File: config.mk
export PLATFORM = ihp-sg13g2
export DESIGN_NAME = mux_pipe_flat
export DESIGN_NICKNAME = d
export VERILOG_FILES = /design/src/rtl/mux_pipe_if.sv /design/src/rtl/mux_pipe.sv /design/src/flat_wrapper.sv
export SDC_FILE = /design/constraint.sdc
export NUM_CORES = 1
export LEC_CHECK = 0
export ABC_AREA = 1
export ABC_CLOCK_PERIOD_IN_PS = 1000
export BUFFER_PORTS_ARGS = -buffer_cell sg13g2_buf_2
export CORE_AREA = 18 18 81 84
export CTS_BUF_LIST = sg13g2_buf_4
export DETAILED_ROUTE_END_ITERATION = 12
export DIE_AREA = 0 0 99 102
export GPL_ROUTABILITY_DRIVEN = 1
export PLACE_DENSITY_LB_ADDON = 0.25
export SYNTH_ARGS = -nofsm -noshare
export SYNTH_HDL_FRONTEND = slang
export SYNTH_SLANG_ARGS = --single-unit
File: constraint.sdc
create_clock -name in_clk -period 1 [get_ports in_clk]
set_input_delay 0.1 -clock in_clk [delete_from_list [all_inputs] [get_ports in_clk]]
set_output_delay 0.1 -clock in_clk [all_outputs]
set_load 0.005 [all_outputs]
File: src/rtl/mux_pipe_if.sv
// Handshake bundle for mux_pipe: upstream transfer, downstream head, and flush/occupancy.
// The slave modport is the mux_pipe view; the master modport is the surrounding pipeline.
interface mux_pipe_if #(
  parameter int WIDTH  = 5,
  parameter int NUM_IN = 2,
  parameter int SEL_W  = 1
);
  logic [WIDTH*NUM_IN-1:0] in_data;
  logic [SEL_W-1:0]        in_select;
  logic                    in_valid;
  logic                    out_ready;
  logic [WIDTH-1:0]        out_z;
  logic                    out_valid;
  logic                    in_ready;
  logic                    out_sel_err;
  logic                    in_flush;
  logic [1:0]              out_count;

  modport slave (
    input  in_data, in_select, in_valid, in_ready, in_flush,
    output out_ready, out_z, out_valid, out_sel_err, out_count
  );

  modport master (
    output in_data, in_select, in_valid, in_ready, in_flush,
    input  out_ready, out_z, out_valid, out_sel_err, out_count
  );
endinterface

File: src/rtl/mux_pipe.sv
// N-input channel select feeding a 2-entry skid-buffered output stage.
// Out-of-range selects yield zero data and carry an error flag with the entry.
module mux_pipe #(
  parameter int WIDTH  = 5,
  parameter int NUM_IN = 2,
  parameter int SEL_W  = 1
) (
  input logic       in_clk,
  input logic       in_rst,
  mux_pipe_if.slave bus
);

  localparam logic [1:0] EMPTY = 2'd0;
  localparam logic [1:0] ONE   = 2'd1;
  localparam logic [1:0] FULL  = 2'd2;

  if ((1 << SEL_W) < NUM_IN) begin : g_sel_w_check
    $error("mux_pipe: SEL_W too narrow to address NUM_IN channels");
  end
  if (NUM_IN < 2 || NUM_IN > 16) begin : g_num_in_check
    $error("mux_pipe: NUM_IN must be in 2..16");
  end

  logic [1:0]       state;
  logic [WIDTH-1:0] main_data;
  logic [WIDTH-1:0] skid_data;
  logic             main_err;
  logic             skid_err;
  logic [WIDTH-1:0] sel_data;
  logic             sel_err;
  logic             accept;
  logic             pop;

  always_comb begin
    sel_data = '0;
    sel_err  = 1'b1;
    for (int unsigned k = 0; k < NUM_IN; k++) begin
      if (bus.in_select == SEL_W'(k)) begin
        sel_data = bus.in_data[k*WIDTH +: WIDTH];
        sel_err  = 1'b0;
      end
    end
  end

  // Ready depends on the registered occupancy only, never on in_ready.
  assign bus.out_ready   = (state != FULL);
  assign bus.out_valid   = (state != EMPTY);
  assign bus.out_z       = main_data;
  assign bus.out_sel_err = main_err;
  assign bus.out_count   = state;

  assign accept = bus.in_valid & bus.out_ready;
  assign pop    = bus.out_valid & bus.in_ready;

  always_ff @(posedge in_clk) begin
    if (in_rst || bus.in_flush) begin
      state     <= EMPTY;
      main_data <= '0;
      main_err  <= 1'b0;
      skid_data <= '0;
      skid_err  <= 1'b0;
    end else begin
      case (state)
        EMPTY: begin
          if (accept) begin
            main_data <= sel_data;
            main_err  <= sel_err;
            state     <= ONE;
          end
        end
        ONE: begin
          if (accept && pop) begin
            main_data <= sel_data;
            main_err  <= sel_err;
          end else if (accept) begin
            skid_data <= sel_data;
            skid_err  <= sel_err;
            state     <= FULL;
          end else if (pop) begin
            main_data <= '0;
            main_err  <= 1'b0;
            state     <= EMPTY;
          end
        end
        FULL: begin
          if (pop) begin
            main_data <= skid_data;
            main_err  <= skid_err;
            skid_data <= '0;
            skid_err  <= 1'b0;
            state     <= ONE;
          end
        end
        default: begin
          state     <= EMPTY;
          main_data <= '0;
          main_err  <= 1'b0;
          skid_data <= '0;
          skid_err  <= 1'b0;
        end
      endcase
    end
  end

endmodule

File: src/flat_wrapper.sv
// flat-port wrapper written by rule: the top's interface ports become plain ports
module mux_pipe_flat 
#(
  parameter int WIDTH  = 5,
  parameter int NUM_IN = 2,
  parameter int SEL_W  = 1
)
  (in_clk, in_rst, bus_in_data, bus_in_select, bus_in_valid, bus_in_ready, bus_in_flush, bus_out_ready, bus_out_z, bus_out_valid, bus_out_sel_err, bus_out_count);
  mux_pipe_if #(.WIDTH(WIDTH), .NUM_IN(NUM_IN), .SEL_W(SEL_W)) bus_i ();
  input logic in_clk;
  input logic in_rst;
  input wire logic [$bits(bus_i.in_data)-1:0] bus_in_data;
  input wire logic [$bits(bus_i.in_select)-1:0] bus_in_select;
  input wire logic [$bits(bus_i.in_valid)-1:0] bus_in_valid;
  input wire logic [$bits(bus_i.in_ready)-1:0] bus_in_ready;
  input wire logic [$bits(bus_i.in_flush)-1:0] bus_in_flush;
  output wire logic [$bits(bus_i.out_ready)-1:0] bus_out_ready;
  output wire logic [$bits(bus_i.out_z)-1:0] bus_out_z;
  output wire logic [$bits(bus_i.out_valid)-1:0] bus_out_valid;
  output wire logic [$bits(bus_i.out_sel_err)-1:0] bus_out_sel_err;
  output wire logic [$bits(bus_i.out_count)-1:0] bus_out_count;
  assign bus_i.in_data = bus_in_data;
  assign bus_i.in_select = bus_in_select;
  assign bus_i.in_valid = bus_in_valid;
  assign bus_i.in_ready = bus_in_ready;
  assign bus_i.in_flush = bus_in_flush;
  assign bus_out_ready = bus_i.out_ready;
  assign bus_out_z = bus_i.out_z;
  assign bus_out_valid = bus_i.out_valid;
  assign bus_out_sel_err = bus_i.out_sel_err;
  assign bus_out_count = bus_i.out_count;
  mux_pipe #(.WIDTH(WIDTH), .NUM_IN(NUM_IN), .SEL_W(SEL_W)) u_core (.in_clk(in_clk), .in_rst(in_rst), .bus(bus_i));
endmodule
==> impl_metrics.env, run 1 <==
export IMPL_drc=0
export IMPL_grt_pass1_vias=818
export IMPL_synthMuxAreaShare=0
export IMPL_synthToLayoutAreaGrowth_pct=25.3
export IMPL_numClockSinks=12
export IMPL_pwr_share_seq=0.647
export IMPL_grt_pass1_wl_mm=4.87
export IMPL_synth_area_per_cell_um2=11.6
export IMPL_crit_fanout=7
export IMPL_fin_util=0.470
export IMPL_post_place_cells=166
export IMPL_crit_chain="inv_4 -> nand2_1 -> nor2_1 -> nor2_2 -> nand3_1 -> nor2_1 -> nor2_2"
export IMPL_io_pin_count=26
export IMPL_slew_viol_final=0
export IMPL_layout_drive_gt1_share=0.234
export IMPL_diodes=0
export IMPL_grt_max_degree=9
export IMPL_synthesis_area_um2=1500
export IMPL_numCtsBuffers=3
export IMPL_grtUsageTotal=0.0429
export IMPL_layout_nets=189
export IMPL_power_density_nw_per_um2=553
export IMPL_dp_hpwl_mm=2.49
export IMPL_min_delay_path_depth=2
export IMPL_grt_overflow_total=0
export IMPL_final_cells=171
export IMPL_cts_reportedPaths_clkPinSlew_ps=50
export IMPL_synth_distinct_cells=16
export IMPL_p_clk_frac=0.210
export IMPL_p_int_uw=843
export IMPL_antenna_left=0
export IMPL_die_h_um=102
export IMPL_cp_slowest_cell="dfrbpq_1"
export IMPL_vias=841
export IMPL_timing_fmax_mhz=1100
export IMPL_crit_reg2reg_launch="u_core.bus.out_count[0]"
export IMPL_worstHoldStart="bus_in_flush"
export IMPL_crit_path_start_kind="register"
export IMPL_drt_iter0_drc=28
export IMPL_combPwrFrac=0.143
export IMPL_synth_cells=130
export IMPL_filler_cell_count=278
export IMPL_coreArea_um2=4010
export IMPL_final_cell_mix="nand2_1, buf_2, nor2_1, inv_1"
export IMPL_postLayoutCellArea_um2=1890
export IMPL_cpPeakStageDelay_ps=220
export IMPL_critical_path_required_ps=1060
export IMPL_hold_class="input pin to register"
export IMPL_timing_rr_end="u_core.bus.out_z[0]"
export IMPL_wl_per_cell_um=17.3
export IMPL_ctsHoldBuffers=0
export IMPL_die_area_um2=10100
export IMPL_endpoint_kind="register"
export IMPL_well_tap_count=0
export IMPL_die_w_um=99
export IMPL_root_buffer="buf_4"
export IMPL_io_buffers=24
export IMPL_globalplace_congestion=0.496
export IMPL_fin_crit_sh=0.910
export IMPL_clockBufferDepth=2
export IMPL_initial_core_util=0.375
export IMPL_layout_commonest_cell="nand2_1"
export IMPL_firstDrtPassIters=4
export IMPL_p_switching_uw=199
export IMPL_vias_per_cell=4.92
export IMPL_regToRegSetupSlack_ps=90
export IMPL_grt_antenna_before_repair=0
export IMPL_ys_warn_count=1
export IMPL_hold_path_end="u_core.bus.out_count[1]"
export IMPL_row_count=17
export IMPL_hold_violations=0
export IMPL_pre_cts_slack_ps=88.5
export IMPL_skew_ps=5.82
export IMPL_fin_crit_ps=910
export IMPL_clk_latency_ps=180
export IMPL_max_slew_worst_pin_slew_ps=196
export IMPL_relSlewSlack=0.922
export IMPL_fin_hold_ws_ps=55.5
export IMPL_drv_fanout=0
export IMPL_swShare=0.191
export IMPL_peakVddDrop_uv=3640
export IMPL_synth_xor_area_frac=0
export IMPL_critPathKind="register to register"
export IMPL_dpl_cell_area_um2=1810
export IMPL_cts_tree="done"
export IMPL_setup_viol=0
export IMPL_synth_simple_area_share=0.445
export IMPL_wl_mm=2.96
export IMPL_synth_comb_area_leader="simple AND/OR/NAND/NOR gates"
export IMPL_p_total_mw=1.04
export IMPL_cap_violations=0
export IMPL_status="finished, final reports clean"
export IMPL_ys_seq_elements=12
export IMPL_cts_max_level=1
export IMPL_leakage_nw=134
export IMPL_rr_worst_depth=7
export IMPL_setup_ws_ps=90.3
export IMPL_ys_seq_area_frac=0.391
export IMPL_tns_ps=0
export IMPL_cp_arrival_ps=970
export IMPL_synth_compound_area_frac=0.0736
-- cell type report --
class	instances	area [um^2]	area share
Clock buffer	3	43.5	0.0231
Multi-Input combinational cell	96	780	0.414
Inverter	16	92.5	0.0491
Tie cell	13	94.3	0.0500
Timing Repair Buffer	31	287	0.152
Sequential cell	12	588	0.312
-- layer usage --
| layer | GRT usage | wire [um] | share of wire |
|---|---|---|---|
| Metal2 | 0.115 | 1660 | 0.56 |
| Metal3 | 0.0617 | 1250 | 0.42 |
| Metal5 | 0 | 0 | 0 |
| Metal4 | 0 | 50 | 0.017 |
-- cells in the mapped netlist (all sizes together) --
cell type  number  area (um^2)
nand2          36          265
nor2b           5         45.4
dfrbpq         12          588
tiehi           1         7.26
tielo           1         7.26
buf             4         29.0
a22oi           1         10.8
nand3          10         90.7
o21ai           5         45.4
nor2           32          258
a21oi           6         54.4
inv            16         92.5
nor4            1         10.9
-- power by group through the flow --
stage	combinational (mW)	clock [mW]	sequential, mW
6_report	0.149	0.219	0.675
5_1_grt	0.170	0.248	0.675
4_1_cts	0.144	0.229	0.674
3_5_place_dp	0.144	0	0.684
3_3_place_gp	0.142	0	0.683
2_1_floorplan	0.0903	0	0.683
-- state kept, by name, indices dropped and copies added (netlist names) --
signal                cells
u_core.skid_data          5
u_core.bus.out_count      2
u_core.bus.out_z          5
-- what timing repair did --
| action | 4_1_cts | 5_1_grt |
|---|---|---|
| resized for setup | 0 | 1 |
| setup buffers | 0 | 2 |
| setup endpoints to repair | 0 | 6 |
-- critical path, delay by kind of cell (launching register included) --
kind,cells,cell delay (ps)
DFF,1,220
buffers and inverters,1,50
and+or+nand+nor,6,510
-- kinds of logic after synthesis --
kind of cell,count (synthesis)
buf+inv,20
simple gates,84
compound gates,12
other cells,2
flops,12
-- worst max-delay path by stage --
stage / startpoint / end / slack, ps / depth (start not counted)
floorplan: u_core.bus.out_count[0] / u_core.bus.out_z[1] / 110 / 6
global placement: u_core.bus.out_count[1] / u_core.bus.out_z[1] / 110 / 6
detailed placement: u_core.bus.out_count[0] / u_core.bus.out_z[2] / 90 / 6
CTS: u_core.bus.out_count[0] / u_core.bus.out_z[2] / 60 / 6
global route: u_core.bus.out_count[1] / u_core.skid_data[3] / -8 / 6
finish: u_core.bus.out_count[0] / u_core.bus.out_z[0] / 90 / 7
Note: power is estimated with default switching activity, not from simulation.
==> inputs of run 2 (changes only) <==
- CORE_AREA: 18 18 81 84 -> 22 22 85 88
- DIE_AREA: 0 0 99 102 -> 0 0 107 110
==> run 2 against run 1 <==
  * Sequential power barely moved
  * Clock power is essentially flat
  * Wire length is 3.7% higher
  * Cell count grew 1.8%
  * First-iteration DRC count grew 100%
  * Setup slack improved by 12 ps
  * Die area rose by 17%
  * Utilization barely moved
  * Fmax grew 1.4%
  * Critical path type unchanged
==> impl_metrics.env, run 2 (synthesized netlist as in run 1, its figures left out) <==
export IMPL_die_w_um=107
export IMPL_antenna_left=0
export IMPL_multiInputGateArea_um2=780
export IMPL_cp_arrival_ps=950
export IMPL_root_buffer="buf_4"
export IMPL_crit_path_start="u_core.bus.out_count[0]"
export IMPL_synthToLayoutAreaGrowth_pct=26.4
export IMPL_p_int_uw=843
export IMPL_swShare=0.189
export IMPL_grt_pass1_wl_mm=5.05
export IMPL_cap_violations=0
export IMPL_combPwrFrac=0.143
export IMPL_fin_util=0.471
export IMPL_status="finished, final reports clean"
export IMPL_grt_max_degree=8
export IMPL_leakage_nw=138
export IMPL_filler_cell_count=267
export IMPL_cts_max_level=1
export IMPL_critPathKind="register to register"
export IMPL_relSlewSlack=0.931
export IMPL_final_cell_mix="nand2_1, buf_2, nor2_1, inv_1"
export IMPL_hold_class="input pin to register"
export IMPL_pwr_share_seq=0.649
export IMPL_globalplace_congestion=0.496
export IMPL_setup_viol=0
export IMPL_vias_per_cell=4.93
export IMPL_dp_hpwl_mm=2.54
export IMPL_grt_antenna_before_repair=0
export IMPL_coreArea_um2=4040
export IMPL_max_slew_worst_pin_slew_ps=172
export IMPL_p_switching_uw=197
export IMPL_cts_tree="done"
export IMPL_layout_drive_gt1_share=0.230
export IMPL_initial_core_util=0.372
export IMPL_worstHoldStart="bus_in_flush"
export IMPL_fin_crit_ps=897
export IMPL_grtUsageTotal=0.0391
export IMPL_firstDrtPassIters=4
export IMPL_register_area_um2=588
export IMPL_drt_iter0_drc=57
export IMPL_vias=857
export IMPL_die_area_um2=11800
export IMPL_numCtsBuffers=3
export IMPL_clk_latency_ps=170
export IMPL_wl_per_cell_um=17.6
export IMPL_crit_path_start_kind="register"
export IMPL_hold_violations=0
export IMPL_well_tap_count=0
export IMPL_p_clk_frac=0.208
export IMPL_rsz0062_at_grt="no"
export IMPL_timing_fmax_mhz=1110
export IMPL_grt_overflow_total=0
export IMPL_io_pin_count=26
export IMPL_endpoint_kind="register"
export IMPL_fin_crit_sh=0.897
export IMPL_crit_reg2reg_launch="u_core.bus.out_count[0]"
export IMPL_layout_commonest_cell="nand2_1"
export IMPL_wl_mm=3.07
export IMPL_setup_ws_ps=103
export IMPL_numClockSinks=12
export IMPL_pre_cts_slack_ps=55.4
export IMPL_crit_fanout=6
export IMPL_peakVddDrop_uv=3520
export IMPL_slew_viol_final=0
export IMPL_drv_fanout=0
export IMPL_grt_pass1_vias=853
export IMPL_die_h_um=110
export IMPL_drc=0
export IMPL_diodes=0
export IMPL_io_buffers=24
export IMPL_fin_hold_ws_ps=57.1
export IMPL_critical_path_required_ps=1050
export IMPL_tns_ps=0
export IMPL_layout_nets=192
export IMPL_cts_reportedPaths_clkPinSlew_ps=50
export IMPL_power_density_nw_per_um2=547
export IMPL_row_count=17
export IMPL_clockBufferDepth=2
export IMPL_skew_ps=6.64
run 2: power groups by stage:
stage	Combinational [mW]	Sequential [mW]	Clock [mW]
finish	0.149	0.675	0.216
global route	0.171	0.675	0.239
CTS	0.145	0.674	0.225
detailed placement	0.144	0.683	0
global placement	0.143	0.683	0
floorplan	0.0903	0.683	0
run 2: final timing paths:
path | endpoint | slack [ps] | cells past startpoint
worst min register to register | u_core.skid_data[2] | 320 | 2
worst min-delay path | u_core.bus.out_count[1] | 60 | 2
worst max register to register | u_core.bus.out_z[1] | 100 | 7
worst max-delay path | u_core.bus.out_z[1] | 100 | 7
run 2: metrics by stage:
step / instances / area (um^2) / power, mW
floorplan: 141 / 1580 / 0.773
global placement: 167 / 1820 / 0.826
detailed placement: 167 / 1820 / 0.828
CTS: 170 / 1860 / 1.04
global route: 174 / 1900 / 1.08
finish: 174 / 1900 / 1.04
run 2: timing repair:
| item | CTS | global route |
|---|---|---|
| resized for setup | 0 | 1 |
| setup buffers | 0 | 4 |
| hold buffers | 0 | 0 |
| setup endpoints to repair | 0 | 10 |
run 2: layout make-up:
type | instances | area share
Inverter | 16 | 0.0487
Tie cell | 13 | 0.0496
Multi-Input combinational cell | 96 | 0.410
Sequential cell | 12 | 0.309
Timing Repair Buffer | 34 | 0.159
Clock buffer | 3 | 0.0229
run 2: routing by layer:
| metal | share of wire | global-route usage | wire, um | vias to the layer above |
|---|---|---|---|---|
| Metal2 | 0.55 | 0.105 | 1700 | 353 |
| Metal5 | 0 | 0 | 0 | - |
| Metal1 | - | - | - | 484 |
| Metal4 | 0.038 | 0.00204 | 118 | 0 |
| Metal3 | 0.41 | 0.0548 | 1250 | 20 |
run 2: worst max-delay path, stage by stage (launching register included):
cell and delay (ps):
dfrbpq_1 220, inv_4 50, nor2_2 90, nand3_1 100, buf_4 100, a21oi_1 90
nor2_1 70, nor2_2 40
==> inputs of run 3 (changes only) <==
- ABC_AREA: 1 -> not set
- HOLD_SLACK_MARGIN: not set -> 0.02
==> run 3 against run 2 <==
  * Worst hold slack improved by 59 ps
  * Largest cell class unchanged
  * Wire length fell by 13%
  * Power fell by 3.6%
==> impl_metrics.env, run 3 <==
export IMPL_status="finished, final reports clean"
export IMPL_grt_pass1_wl_mm=4.14
export IMPL_timing_fmax_mhz=1090
export IMPL_die_h_um=110
export IMPL_grt_antenna_before_repair=0
export IMPL_critPathKind="register to register"
export IMPL_synth_distinct_cells=22
export IMPL_peakVddDrop_uv=6140
export IMPL_vias=662
export IMPL_cts_tree="done"
export IMPL_ys_seq_area_frac=0.439
export IMPL_crit_fanout=8
export IMPL_synthesis_area_um2=1340
export IMPL_critical_path_required_ps=1050
export IMPL_layout_commonest_cell="buf_2"
export IMPL_synthToLayoutAreaGrowth_pct=22.8
export IMPL_slew_viol_final=0
export IMPL_clockBufferDepth=2
export IMPL_synth_largest_area_cell="dfrbpq_1"
export IMPL_layout_drive_gt1_share=0.278
export IMPL_skew_ps=1.08
export IMPL_firstDrtPassIters=4
export IMPL_numClockSinks=12
export IMPL_ys_warn_count=1
export IMPL_well_tap_count=0
export IMPL_synth_cells=88
export IMPL_grt_pass1_vias=683
export IMPL_diodes=0
export IMPL_ys_seq_elements=12
export IMPL_swShare=0.164
export IMPL_layout_nets=144
export IMPL_synth_most_common_cell="nand2_1"
export IMPL_setup_viol=0
export IMPL_leakage_nw=154
export IMPL_max_slew_worst_pin_slew_ps=235
export IMPL_synth_top_area_frac=0.439
export IMPL_initial_core_util=0.331
export IMPL_dp_hpwl_mm=2.29
export IMPL_fin_hold_ws_ps=116
export IMPL_vias_per_cell=5.25
export IMPL_hold_violations=0
export IMPL_pwr_share_seq=0.674
export IMPL_combPwrFrac=0.120
export IMPL_grt_max_degree=9
export IMPL_antenna_left=0
export IMPL_io_buffers=24
export IMPL_wl_mm=2.66
export IMPL_wl_per_cell_um=21.1
export IMPL_cts_reportedPaths_clkPinSlew_ps=40
export IMPL_drt_iter0_drc=37
export IMPL_tns_ps=0
export IMPL_row_count=17
export IMPL_ys_flop_type="dfrbpq_1"
export IMPL_die_area_um2=11800
export IMPL_cap_violations=0
export IMPL_relSlewSlack=0.906
export IMPL_crit_path_start_kind="register"
export IMPL_final_cell_mix="buf_2, nand2_1, dfrbpq_1, tiehi, a21oi_1"
export IMPL_coreArea_um2=4040
export IMPL_endpoint_kind="register"
export IMPL_cts_max_level=1
export IMPL_fin_crit_sh=0.915
export IMPL_grt_overflow_total=0
export IMPL_clk_latency_ps=170
export IMPL_root_buffer="buf_4"
export IMPL_io_pin_count=26
export IMPL_power_density_nw_per_um2=610
export IMPL_drv_fanout=0
export IMPL_fin_crit_ps=915
export IMPL_p_int_uw=839
export IMPL_synth_area_per_cell_um2=15.2
export IMPL_p_switching_uw=164
export IMPL_synth_area_leaders="dfrbpq_1, nand2_1, mux2_1"
export IMPL_synthTopCellsByCount="nand2_1, dfrbpq_1, a21oi_1"
export IMPL_post_place_cells=122
export IMPL_die_w_um=107
export IMPL_p_total_mw=1.00
export IMPL_numCtsBuffers=3
export IMPL_drc=0
export IMPL_p_clk_frac=0.206
export IMPL_globalplace_congestion=0.463
export IMPL_cp_arrival_ps=970
export IMPL_hold_class="input pin to register"
export IMPL_final_cells=126
export IMPL_grtUsageTotal=0.0324
export IMPL_rsz0062_at_grt="no"
[run 3: cell count changes after synthesis, moves of 6 or more]
cell / change
nor2_1: -23
nand3_1: -10
nor2_2: -7
nand2_1: -20
inv_1: -10
or2_1: +6
[run 3: cell families after synthesis]
family	Yosys count	share of synthesized area
other	2	0.0108
buffers and inverters	10	0.0759
flip-flops	12	0.439
multiplexers	5	0.0678
AND/OR/NAND/NOR	37	0.247
AO/OA/AOI/OAI	22	0.160
[run 3: power groups by stage]
stage                     clock network (mW)  registers (mW)  logic [mW]
final                                  0.207           0.676       0.120
after global routing                   0.227           0.677       0.133
after CTS                              0.217           0.676       0.118
after detailed placement                   0           0.685       0.117
after global placement                     0           0.685       0.117
after floorplan                            0           0.684      0.0738
[run 3: critical path, stage by stage, from the launching register on]
cell	delay (ps)
dfrbpq_1	260
buf_1	120
inv_2	70
a22oi_1	170
or2_1	130
a22oi_1	50
[run 3: final cells by class]
cell class	count	area [um^2]
inverter	7	41.7
clock buffer	3	43.5
multi-input combinational	64	635
tie	13	94.3
sequential	12	588
timing repair buffer	27	241
fill	267	2400
[run 3: worst paths after layout]
| check | startpoint | to | slack (ps) | cells after the start |
|---|---|---|---|---|
| setup / recovery | u_core.bus.out_count[1] | u_core.bus.out_z[4] | 90 | 5 |
| hold / removal | bus_in_ready | u_core.bus.out_count[1] | 120 | 2 |
| setup reg to reg | u_core.bus.out_count[1] | u_core.bus.out_z[4] | 90 | 5 |
| hold reg to reg | u_core.bus.out_z[2] | u_core.bus.out_z[2] | 300 | 2 |
[run 3: routing by layer]
layer	up-vias	global-route usage	wire length [um]
Metal4	0	0	14
Metal2	282	0.0923	1640
Metal1	374	-	-
Metal5	-	0	0
Metal3	6	0.0430	1000
[run 3: stage by stage]
step	cell area, um^2	worst slack [ps]	utilization
after global routing	1640	13.2	0.407
after global placement	1590	84.7	0.394
after floorplan	1420	162	-
final	1640	85.0	0.407
after CTS	1630	47.4	0.405
after detailed placement	1590	65.7	0.394
[run 3: timing repair]
action,CTS,global route
setup endpoints to repair,0,1
hold buffers,0,0
resized for setup,0,0
setup buffers,0,1
